**config.mk**
```make
export PLATFORM = asap7
export DESIGN_NAME = rca_pipe_arbiter
export DESIGN_NICKNAME = d
export VERILOG_FILES = /design/src/rtl/rca_pipe_arbiter.sv
export SDC_FILE = /design/constraint.sdc
export NUM_CORES = 1
export LEC_CHECK = 0
export ABC_AREA = 1
export BUFFER_PORTS_ARGS = -buffer_cell BUFx3_ASAP7_75t_R
export CORE_ASPECT_RATIO = 1.5
export CORE_MARGIN = 1.5
export CORE_UTILIZATION = 45
export CORNER = BC
export DETAILED_ROUTE_END_ITERATION = 16
export PLACE_DENSITY = 0.92
export RECOVER_POWER = 100
export SLEW_MARGIN = 10
export SYNTH_ARGS = -nofsm -noshare
export SYNTH_HDL_FRONTEND = slang
export SYNTH_SLANG_ARGS = --single-unit
```
**constraint.sdc**
```tcl
# times in ps, capacitances in fF
create_clock -name clk -period 250 [get_ports clk]
set_input_delay 25 -clock clk [delete_from_list [all_inputs] [get_ports clk]]
set_output_delay 25 -clock clk [all_outputs]
set_load 0.5 [all_outputs]
```
**src/rtl/rca_pipe_arbiter.sv**
```systemverilog
// rtl/rca_pipe_arbiter.sv - round-robin arbiter sharing one pipelined ripple-carry adder
// Grants one requester per cycle and tags each in-flight op so results return with their requester ID.
module rca_pipe_arbiter #(
  parameter int Nbits = 8,
  parameter int Nreq  = 4,
  parameter int LAT   = 2
) (
  input  logic                         clk,
  input  logic                         rst,
  input  logic                         issue_en,
  input  logic [Nreq-1:0]              req_valid,
  output logic [Nreq-1:0]              req_ready,
  input  logic [Nreq*Nbits-1:0]        req_a,
  input  logic [Nreq*Nbits-1:0]        req_b,
  input  logic [Nreq-1:0]              req_cin,
  output logic [Nbits-1:0]             add_a,
  output logic [Nbits-1:0]             add_b,
  output logic                         add_cin,
  input  logic [Nbits-1:0]             add_sum,
  input  logic                         add_cout,
  output logic                         rsp_valid,
  output logic [$clog2(Nreq)-1:0]      rsp_id,
  output logic [Nbits-1:0]             rsp_sum,
  output logic                         rsp_cout,
  output logic [$clog2(LAT+1)-1:0]     inflight,
  output logic                         busy
);

  localparam int IDW = $clog2(Nreq);
  localparam int CW  = $clog2(LAT+1);

  logic [IDW-1:0] r_ptr;
  logic [LAT-1:0] r_tag_v;
  logic [IDW-1:0] r_tag_id [LAT];
  logic [CW-1:0]  r_inflight;

  logic           w_grant_any;
  logic [IDW-1:0] w_grant_idx;
  logic [IDW:0]   w_cand;

  // Cyclic search from r_ptr; candidate index wraps without a modulo so any Nreq works.
  always_comb begin
    w_grant_any = 1'b0;
    w_grant_idx = '0;
    w_cand      = '0;
    if (!rst && issue_en) begin
      for (int k = 0; k < Nreq; k++) begin
        w_cand = {1'b0, r_ptr} + (IDW+1)'(k);
        if (w_cand >= (IDW+1)'(Nreq)) w_cand = w_cand - (IDW+1)'(Nreq);
        if (!w_grant_any && req_valid[w_cand[IDW-1:0]]) begin
          w_grant_any = 1'b1;
          w_grant_idx = w_cand[IDW-1:0];
        end
      end
    end
  end

  always_comb begin
    req_ready = '0;
    add_a     = '0;
    add_b     = '0;
    add_cin   = 1'b0;
    for (int i = 0; i < Nreq; i++) begin
      if (w_grant_any && (w_grant_idx == IDW'(i))) begin
        req_ready[i] = 1'b1;
        add_a        = req_a[i*Nbits +: Nbits];
        add_b        = req_b[i*Nbits +: Nbits];
        add_cin      = req_cin[i];
      end
    end
  end

  always_ff @(posedge clk) begin
    if (rst) begin
      r_ptr      <= '0;
      r_tag_v    <= '0;
      r_inflight <= '0;
      for (int s = 0; s < LAT; s++) r_tag_id[s] <= '0;
    end else begin
      if (w_grant_any)
        r_ptr <= (w_grant_idx == IDW'(Nreq-1)) ? '0 : w_grant_idx + 1'b1;
      r_tag_v[0]  <= w_grant_any;
      r_tag_id[0] <= w_grant_idx;
      for (int s = 1; s < LAT; s++) begin
        r_tag_v[s]  <= r_tag_v[s-1];
        r_tag_id[s] <= r_tag_id[s-1];
      end
      case ({w_grant_any, r_tag_v[LAT-1]})
        2'b10:   r_inflight <= r_inflight + CW'(1);
        2'b01:   r_inflight <= r_inflight - CW'(1);
        default: r_inflight <= r_inflight;
      endcase
    end
  end

  // Adder result is passed straight through, masked when no tagged op retires.
  assign rsp_valid = r_tag_v[LAT-1];
  assign rsp_id    = rsp_valid ? r_tag_id[LAT-1] : '0;
  assign rsp_sum   = rsp_valid ? add_sum : '0;
  assign rsp_cout  = rsp_valid & add_cout;
  assign inflight  = r_inflight;
  assign busy      = (r_inflight != '0);

endmodule

```
* Word-level counts from Yosys, hierarchy flattened *
Memory sizes are Yosys's and may differ from the RTL's.
Cells that the tools add are included.

cells by class
  $add $sub $neg = 10
  $mul = 0
  divide/modulo/power cells = 0
  magnitude comparators = 8
  equality and inequality tests = 5
  shifts and indexed selects = 0
  multiplexer cells = 54
  bitwise logic cells = 3
  reductions and logical operators = 15

operators by type and width
  operator             count
  $mux 8               9
  $mux 2               17
  $mux 1               23
  $lt 2x3->1 const B   4
  $sub 2x1->2 const B  5
  $ge 3x3->1 const B   3
  $bmux 1 s2           4
  $logic_and 1x1->1    8
  $add 2x2->3 const B  2
  $eq 2x2->1 const B   3
  $add 2x1->2 const B  2
  $eq 2x1->1 const B   2
  $logic_not 1->1      4
  $pmux 2 s2           1
  $reduce_bool 2->1    2
  $add 2x1->3 const B  1
  $ge 2x3->1 const B   1
  $logic_not 2->1      1
  $or 1x1->1           2
  $and 1x1->1          1

storage, ports and cells
  register bits after elaboration = 6
  latch bits = 0
  RAM bits = 4
  memory bits (read-only) = 0
  input port bits = 84
  memories = 1

memory list
  name      words  width  read ports  clocked after memory_dff  write ports  line  RTL
  r_tag_id  2      2      2           0                         2            34    logic [IDW-1:0] r_tag_id [LAT];

* Logic depth before layout (Yosys ltp) *
Gate-level depths: netlist of run 1.

  depth after elaboration = 25
  depth in mapped cells = 13
  depth with buffers taken out = 11

* Worst setup path after synthesis of run 1 *
Ideal clock, no wire load.

  path kind = reg-to-output
  start point = reg r_ptr[1]
  end point = out add_a[6]
  arrival = 223.6 ps
  required time = 225.0 ps
  setup slack = 1.4 ps
  stages on the path, launching flop included = 11
  cell sequence = DFFHQNx1 XNOR2x2 NAND2x1 NAND2x1 NAND2x2 NAND2x2 NAND2x2 BUFx6f NOR3x2 NOR2x1 NAND3x1

on the way
  word-level cells in the longest chain between the ends = 25
  elaborated cells on any way between the ends = 58
  classes of those cells = add/sub (7); order compare (4); eq/ne (3); mux (33); reduce/logical (11)

ends and longest elaborated chain
  element                                    line  RTL
  start: declaration                         32    logic [IDW-1:0] r_ptr;
  start signal: assignment                   81    r_ptr <= (w_grant_idx == IDW'(Nreq-1)) ? '0 : w_grant_idx + 1'b1;
  $ge 2x3->1 or $sub 2x1->2 (tied branches)  49    if (w_cand >= (IDW+1)'(Nreq)) w_cand = w_cand - (IDW+1)'(Nreq);
  $mux 2                                     49
  $mux 2                                     46    if (!rst && issue_en) begin
  $bmux 1 s2                                 50    if (!w_grant_any && req_valid[w_cand[IDW-1:0]]) begin
  $mux 1 (implied by the code)               50
  $mux 1                                     50
  $mux 1                                     46
  $logic_not 1->1                            50
  [7 not listed]                             n/a
  $logic_not 1->1                            50
  $logic_and 1x1->1                          50
  $mux 2                                     50
  $mux 2                                     46
  $logic_not 2->1                            64    if (w_grant_any && (w_grant_idx == IDW'(i))) begin
  $logic_and 1x1->1                          64
  $mux 8 (3 in series)                       64
  $mux 8 (*)                                 64
  end: declaration                           16    output logic [Nbits-1:0] add_a,

Every way passes the cells marked *; elsewhere a longest branch is shown, timed or not. The select of a mux whose other input is x is not followed.

* Worst setup path after layout of run 1 *
  start point = reg r_ptr[0]
  end point = out add_b[3]

on the way
  word-level cells in the longest chain between the ends = 25
  elaborated cells on any way between the ends = 58
  classes of those cells = add/sub (7); order compare (4); eq/ne (3); mux (33); reduce/logical (11)

ends and longest elaborated chain
  element                                    line  RTL
  $ge 2x3->1 or $sub 2x1->2 (tied branches)  49
  $mux 2                                     49
  $mux 2                                     46
  $bmux 1 s2                                 50
  $mux 1 (implied by the code)               50
  $mux 1                                     50
  $mux 1                                     46
  $logic_not 1->1                            50
  [7 not listed]                             n/a
  $logic_not 1->1                            50
  $logic_and 1x1->1                          50
  $mux 2                                     50
  $mux 2                                     46
  $logic_not 2->1                            64
  $logic_and 1x1->1                          64
  $mux 8 (3 in series)                       64
  $mux 8 (*)                                 64
  end: declaration                           17    output logic [Nbits-1:0] add_b,

Marks and branches as above.

==> results of run 1 <==
[power groups by stage]
stage / Sequential [mW] / Clock, mW / Combinational (mW)
after detailed placement: 0.0729 / 0 / 0.358
after global placement: 0.0727 / 0 / 0.354
after CTS: 0.0711 / 0.0468 / 0.372
final: 0.0711 / 0.0466 / 0.373
after floorplan: 0.0730 / 0 / 0.236
after global routing: 0.0713 / 0.0493 / 0.387
[kinds of logic (layout without fill, tap and decap cells)]
logic type | count (synthesis) | count (layout) | synth area share, %
buffers and inverters | 69 | 214 | 14.7
XOR/XNOR | 4 | 4 | 1.93
flip-flops | 10 | 10 | 8.79
AO/OA/AOI/OAI | 21 | 21 | 7.03
AND/OR/NAND/NOR | 172 | 172 | 67.6
[state kept, by name, summed over array words and instances (netlist names)]
| signal | count |
|---|---|
| r_tag_v | 2 |
| r_ptr | 2 |
| inflight | 2 |
| r_tag_id | 4 |
[stage by stage]
| step | hold slack, ps | setup TNS, ps | util [%] |
|---|---|---|---|
| 6_report | 5.26 | -868 | 68.2 |
| 5_1_grt | 4.45 | -1109 | 68.2 |
| 4_1_cts | 5.19 | -826 | 67.7 |
| 3_5_place_dp | 32.9 | -217 | 66.0 |
| 3_3_place_gp | 33.1 | -121 | 66.0 |
| 2_1_floorplan | 32.7 | 0 | - |
[layout make-up]
type	count	area share (%)
multi-input cells	197	53.5
well taps	76	4.55
inverters	52	4.78
repair buffers	158	30.5
clock buffers	4	0.688
flip-flops and latches	10	5.98
[cells in the final DEF (no fill, tap or decap), drive strengths merged, types with 4 or more instances in the layout]
master	netlist	layout
BUF	17	162
NOR3	35	35
DFFHQN	10	10
OAI21	6	6
AND2	13	13
AOI21	9	9
NOR2	39	39
INV	52	52
OA21	4	4
NAND3	52	52
NAND2	31	31
[worst max-delay path by stage]
stage / startpoint / to / slack [ps] / cells after the start
CTS: r_ptr[0] / add_b[1] / -45 / 12
floorplan: r_ptr[1] / add_a[6] / 1 / 10
detailed placement: r_ptr[0] / add_a[6] / -14 / 14
global route: r_ptr[0] / add_b[3] / -58 / 12
finish: r_ptr[0] / add_b[3] / -47 / 12
global placement: r_ptr[0] / add_a[6] / -8 / 14
[per-layer routing]
metal  global-route usage [%]  share of wire [%]
M2                       13.1                 29
M3                       17.8                 53
M4                       3.38                9.5
M5                       3.95                8.5
M6                          0                  0
M7                          0                  0
[what timing repair did]
| item | 4_1_cts | 5_1_grt |
|---|---|---|
| cloned | 1 | 0 |
| resized for setup | 10 | 4 |
| setup buffers | 2 | 1 |
| endpoints found under the setup margin | 22 | 22 |
| pin swaps | 2 | 1 |
==> metrics, run 1 <==
run status finished with violations; violated checks negative setup slack; number of CTS-inserted buffers 3; wire per inst between 1.5 and 2 µm; FP Rows 38; flops & latches, synth 10; number of vias per cell after detailed routing around 5.6; IO buf count around 120; Starting Density around 46%; RSZ-0062 raised after global routing true; Worst setup SP type flip-flop; final worst clock skew ~1.5 ps; worst setup slack after layout -47.2 ps; Detailed Routing Iterations Pass 1 3; Critical Path End Type output pin; Reg-to-Reg End r_ptr[1]; async set-reset flop share out of synthesis 0%; proportion of total power due to net switching around 45%; length of routed M3 wiring approximately 470 µm; total non-filler cell area in the finished layout between 40 and 50 µm²; cells taking the most area after synthesis NAND3x1_ASAP7_75t_R (25%), NOR3x1_ASAP7_75t_R (16%), DFFHQNx1_ASAP7_75t_R (8.8%); delay of the slowest cell on the worst path about 42 ps; count of final max-slew check failures 0; reg2reg path depth 12; # fillers 360; antenna fix cells 0; hold-fix buffer count after cts 0; detailed placer's ending HPWL about 780 µm; Routed WL approximately 900 µm; cell count after synthesis roughly 280; TritonCTS clock tree built; share of layout cells above drive strength 1 49.6%; number of remaining DRC errors 0; Worst-path clk slew between 10 and 15 ps; count of distinct cell types in the synthesized netlist 25; max_cap viols 0; required time at the endpoint of the critical path 225 ps; origin of the critical flop-to-flop path r_ptr[0]; worst min-delay path class input port to flip-flop; # setup viols final 21; achievable frequency between 3 and 4 GHz; minimum setup slack among reg-to-reg paths approximately 2.8 ps; sum of M4 wire segment lengths after detailed routing ~84 µm; critical path class flip-flop to output pin; fraction of power consumed by combinational cells 76.0%; synthesized net count between 300 and 400; Hold EP r_tag_id[0][2]; clock share of power under 10%; cell area after synthesis roughly 33 µm²; DIE WIDTH 10.0 µm; synthesized area divided by synthesized cell count 0.120 µm²; data arrival time at the worst-slack endpoint ~270 ps; highest ir drop seen on vdd approximately 2.8 mV; instance area after placement around 47 µm²; maximum fanout encountered on the critical timing path 8; CP delay by family, top simple AND/OR/NAND/NOR gates; core area roughly 71 µm²; Total Power Consumption 491 µW; Critical Path Slowest Stage Cell DFFHQNx1_ASAP7_75t_R; die outline area between 100 and 150 µm²; number of placed cells counting well taps approximately 500; first-pass GRT wire length 1390 µm; clock buffer depth 2; CP Buf/Inv Count 4; Routability Congestion ~0.56; io pins 120; Yosys warnings 1; Switching Power around 220 µW; worst slew margin relative to its limit ~83%; die extent in y approximately 14 µm; fin crit period between 200 and 300 ps; Hold Path Cell Cnt 2; number of global-route vias before repair ~3000; top-count cell post-synth NAND3x1_ASAP7_75t_R; clock root buffer BUFx2_ASAP7_75t_R; combined global-route utilization of all metal layers 7.89%; pin slew with the least headroom to its limit between 50 and 60 ps; power per cell area around 10000 nW/µm²; cells along the critical path BUFx3 -> BUFx3 -> OAI21x1 -> NOR2x1 -> OAI21x1 -> OAI21x1 -> NOR2x2 -> NOR2x2 -> BUFx12f -> NAND3x1 -> NAND3x1 -> BUFx3; area added between synthesis and finish 47.0%; cell accounting for the most synthesized area NAND3x1_ASAP7_75t_R; pin count of the biggest net entering global routing 18; aggregate global routing overflow 0; endpoints failing hold 0; Non-Filler Instances 497; Nets 506; Clock Sink Count 10; Multi-input gate area around 26 µm²; Starting DRT DRC Count 28; source-to-sink clock delay at the later pin of the worst-skew pair 29 ps; period utilization 119%; vias after detailed routing around 2800; setup slack after placement -14.1 ps; sequential fraction of design power between 10 and 15%; Yosys top cell area share 25.1%; design internal power 268 µW; Hold Startpoint rst; dominant register cell in the synthesized netlist DFFHQNx1_ASAP7_75t_R; static power due to leakage ~32 nW; M2 WL 255 µm; register area 2.92 µm²; Post-synth top cells NAND3x1_ASAP7_75t_R (52), INVx1_ASAP7_75t_R (50), NOR3x1_ASAP7_75t_R (34); sequential area share after synthesis under 10%; final antenna-violating net count 0; CTS H-Tree Depth 1
(Power assumes the default switching activity.)
==> run 2, diff against run 1 <==
--- a/config.mk
+++ b/config.mk
@@ -12,6 +12,7 @@
 export CORE_UTILIZATION = 45
 export CORNER = BC
 export DETAILED_ROUTE_END_ITERATION = 16
+export GPL_TIMING_DRIVEN = 0
 export PLACE_DENSITY = 0.92
 export RECOVER_POWER = 100
 export SLEW_MARGIN = 10
==> run 2 against run 1 <==
The run still ends with negative setup slack unresolved. Wire length rose by 5.0%. Core utilization rose by 2.3 points. Combinational power rose by 6.4%. Sequential share of layout area fell by 0.16 points. Critical path type unchanged. Critical endpoint is now add_a[2].
==> metrics, run 2 (synthesis gave the netlist of run 1 again) <==
Clock Sink Count 10 (unchanged); detailed placer's ending HPWL 760 µm (-2.9%); number of vias per cell after detailed routing 5.75 (+2.6%); cells along the critical path BUFx6f -> BUFx12f -> NAND2x2 -> OAI21x1 -> NAND2x1 -> NAND2x1 -> AOI21x1 -> NAND2x2 -> NAND2x2 -> BUFx6f -> BUFx6f -> NAND3x1 -> NAND3x1 -> BUFx3; critical path class flip-flop to output pin; Starting Density 46.4% (unchanged); final hold slack 8.23 ps (+2.97 ps); register area 2.93 µm² (+0.50%); worst slew margin relative to its limit 87.5% (+4.8 points); fin crit period 301 ps (+3.48 ps); highest ir drop seen on vdd 2.49 mV (-12%); period utilization 120% (+1.4 points); total negative slack for setup checks -944 ps (-76.2 ps); # fillers 344 (-4.4%); CTS H-Tree Depth 1 (unchanged); die outline area 135 µm² (unchanged); FP Rows 38 (unchanged); Biggest register r_tag_id; static power due to leakage 35.4 nW (+8.9%); final antenna-violating net count 0 (unchanged); DIE WIDTH 10.0 µm (unchanged); area added between synthesis and finish 51.9%; max_cap viols 0 (unchanged); Worst setup SP type flip-flop; combined global-route utilization of all metal layers 8.28% (+0.39 points); pin slew with the least headroom to its limit 40.0 ps (-15.4 ps); Detailed Routing Iterations Pass 1 2 (-1); Starting DRT DRC Count 17 (-39%); aggregate global routing overflow 0 (unchanged); hold-fix buffer count after cts 0 (unchanged); required time at the endpoint of the critical path 225 ps (about the same); io pins 120 (unchanged); worst min-delay path class input port to flip-flop; final worst clock skew 0.937 ps (-0.600 ps); delay of the slowest cell on the worst path 38 ps (-4 ps); Nets 505 (-0.20%); share of layout cells above drive strength 1 50.2% (+0.59 points); data arrival time at the worst-slack endpoint 276 ps (+3 ps); end-of-flow core utilization 70.5% (+2.3 points); wire per inst 1.86 µm (+5.2%); Routed WL 925 µm (+5.0%); first-pass GRT wire length 1450 µm (+4.0%); number of CTS-inserted buffers 3 (unchanged); Critical Path End Type output pin; maximum fanout encountered on the critical timing path 10 (+2); TritonCTS clock tree built; achievable frequency 3.33 GHz (-1.2%); antenna fix cells 0 (unchanged); vias after detailed routing 2854 (+2.4%); number of global-route vias before repair 3030 (+2.1%); clock root buffer BUFx2_ASAP7_75t_R; most frequent cells in the layout BUFx3_ASAP7_75t_R (112), NAND3x1_ASAP7_75t_R (51), INVx1_ASAP7_75t_R (49); core area 71.5 µm² (unchanged); flip-flop count of the largest register after layout 4 (unchanged); die extent in y 13.5 µm (unchanged); clock buffer depth 2 (unchanged); RSZ-0062 raised after global routing true; Multi-input gate area 26.5 µm² (+1.5%); source-to-sink clock delay at the later pin of the worst-skew pair 29 ps (about the same); run status finished with violations; pin count of the biggest net entering global routing 11 (-7); Routability Congestion 0.574 (+2.3%); endpoints failing hold 0 (unchanged); violated checks negative setup slack; power per cell area 10300 nW/µm² (+1.8%); count of final max-slew check failures 0 (unchanged); Worst-path clk slew 15 ps (about the same); # setup viols final 21 (unchanged); Critical Path Slowest Stage Cell DFFHQNx1_ASAP7_75t_R; worst setup slack after layout -50.7 ps (-3.48 ps); IO buf count 118 (-0.84%); most common library cell in the layout ignoring fill and taps BUFx3_ASAP7_75t_R; number of remaining DRC errors 0 (unchanged)
## run 2: cell count changes in the layout (fill, tap and decap cells not counted), sizes merged
cell	before	now
BUF	162	160
NAND2	31	32
## run 2: final timing paths
path	from	endpoint	slack (ps)	cells past startpoint
setup / recovery	r_ptr[0]	add_a[2]	-51	14
hold / removal	rst	r_tag_v[1]	8	2
setup reg to reg	r_ptr[0]	inflight[1]	9	13
hold reg to reg	r_tag_v[0]	r_tag_v[1]	32	1
## run 2: metrics by stage
step / cell area (µm²) / setup WS, ps / power, mW / std cells
floorplan: 33.2 / 1.38 / 0.309 / 276
global placement: 45.7 / -25.8 / 0.404 / 470
detailed placement: 45.7 / -27.5 / 0.408 / 470
CTS: 49.0 / -49.8 / 0.496 / 492
global route: 50.4 / -60.2 / 0.534 / 496
finish: 50.4 / -50.7 / 0.517 / 496
## run 2: cell type report
cell class                 count  area share [%]
clock buffer                   4           0.666
sequential                    10            5.82
tap                           76            4.40
buffer                        17            6.08
multi-input combinational    198            52.6
timing repair buffer         139            25.8
inverter                      52            4.63
## run 2: repair_timing
item                                    in CTS  in global routing
endpoints found under the setup margin      21                 22
cloned                                       6                  1
gates resized for setup                     24                 17
pin swaps                                   15                 22
setup buffers                               12                  4
## run 2: per-layer routing
layer  up-vias  track usage (%)  wire length, µm
M1        1151                -                -
M2        1460             13.6              269
M3         165             18.4              477
M4          78             3.80               94
M5           0             4.29               84
M6           0                0                0
M7           -                0                0
## run 2: power by group
part	switching (mW)	internal (mW)
clock	0.0222	0.0257
combinational	0.208	0.189
sequential	0.00462	0.0671
total	0.235	0.282
## run 2: worst max-delay path: cells and delay by family (launching register included)
kind | cells | cell delay [ps]
AOI/OAI and AO/OA | 2 | 30
buffers and inverters | 5 | 87
and+or+nand+nor | 7 | 82
DFF | 1 | 38
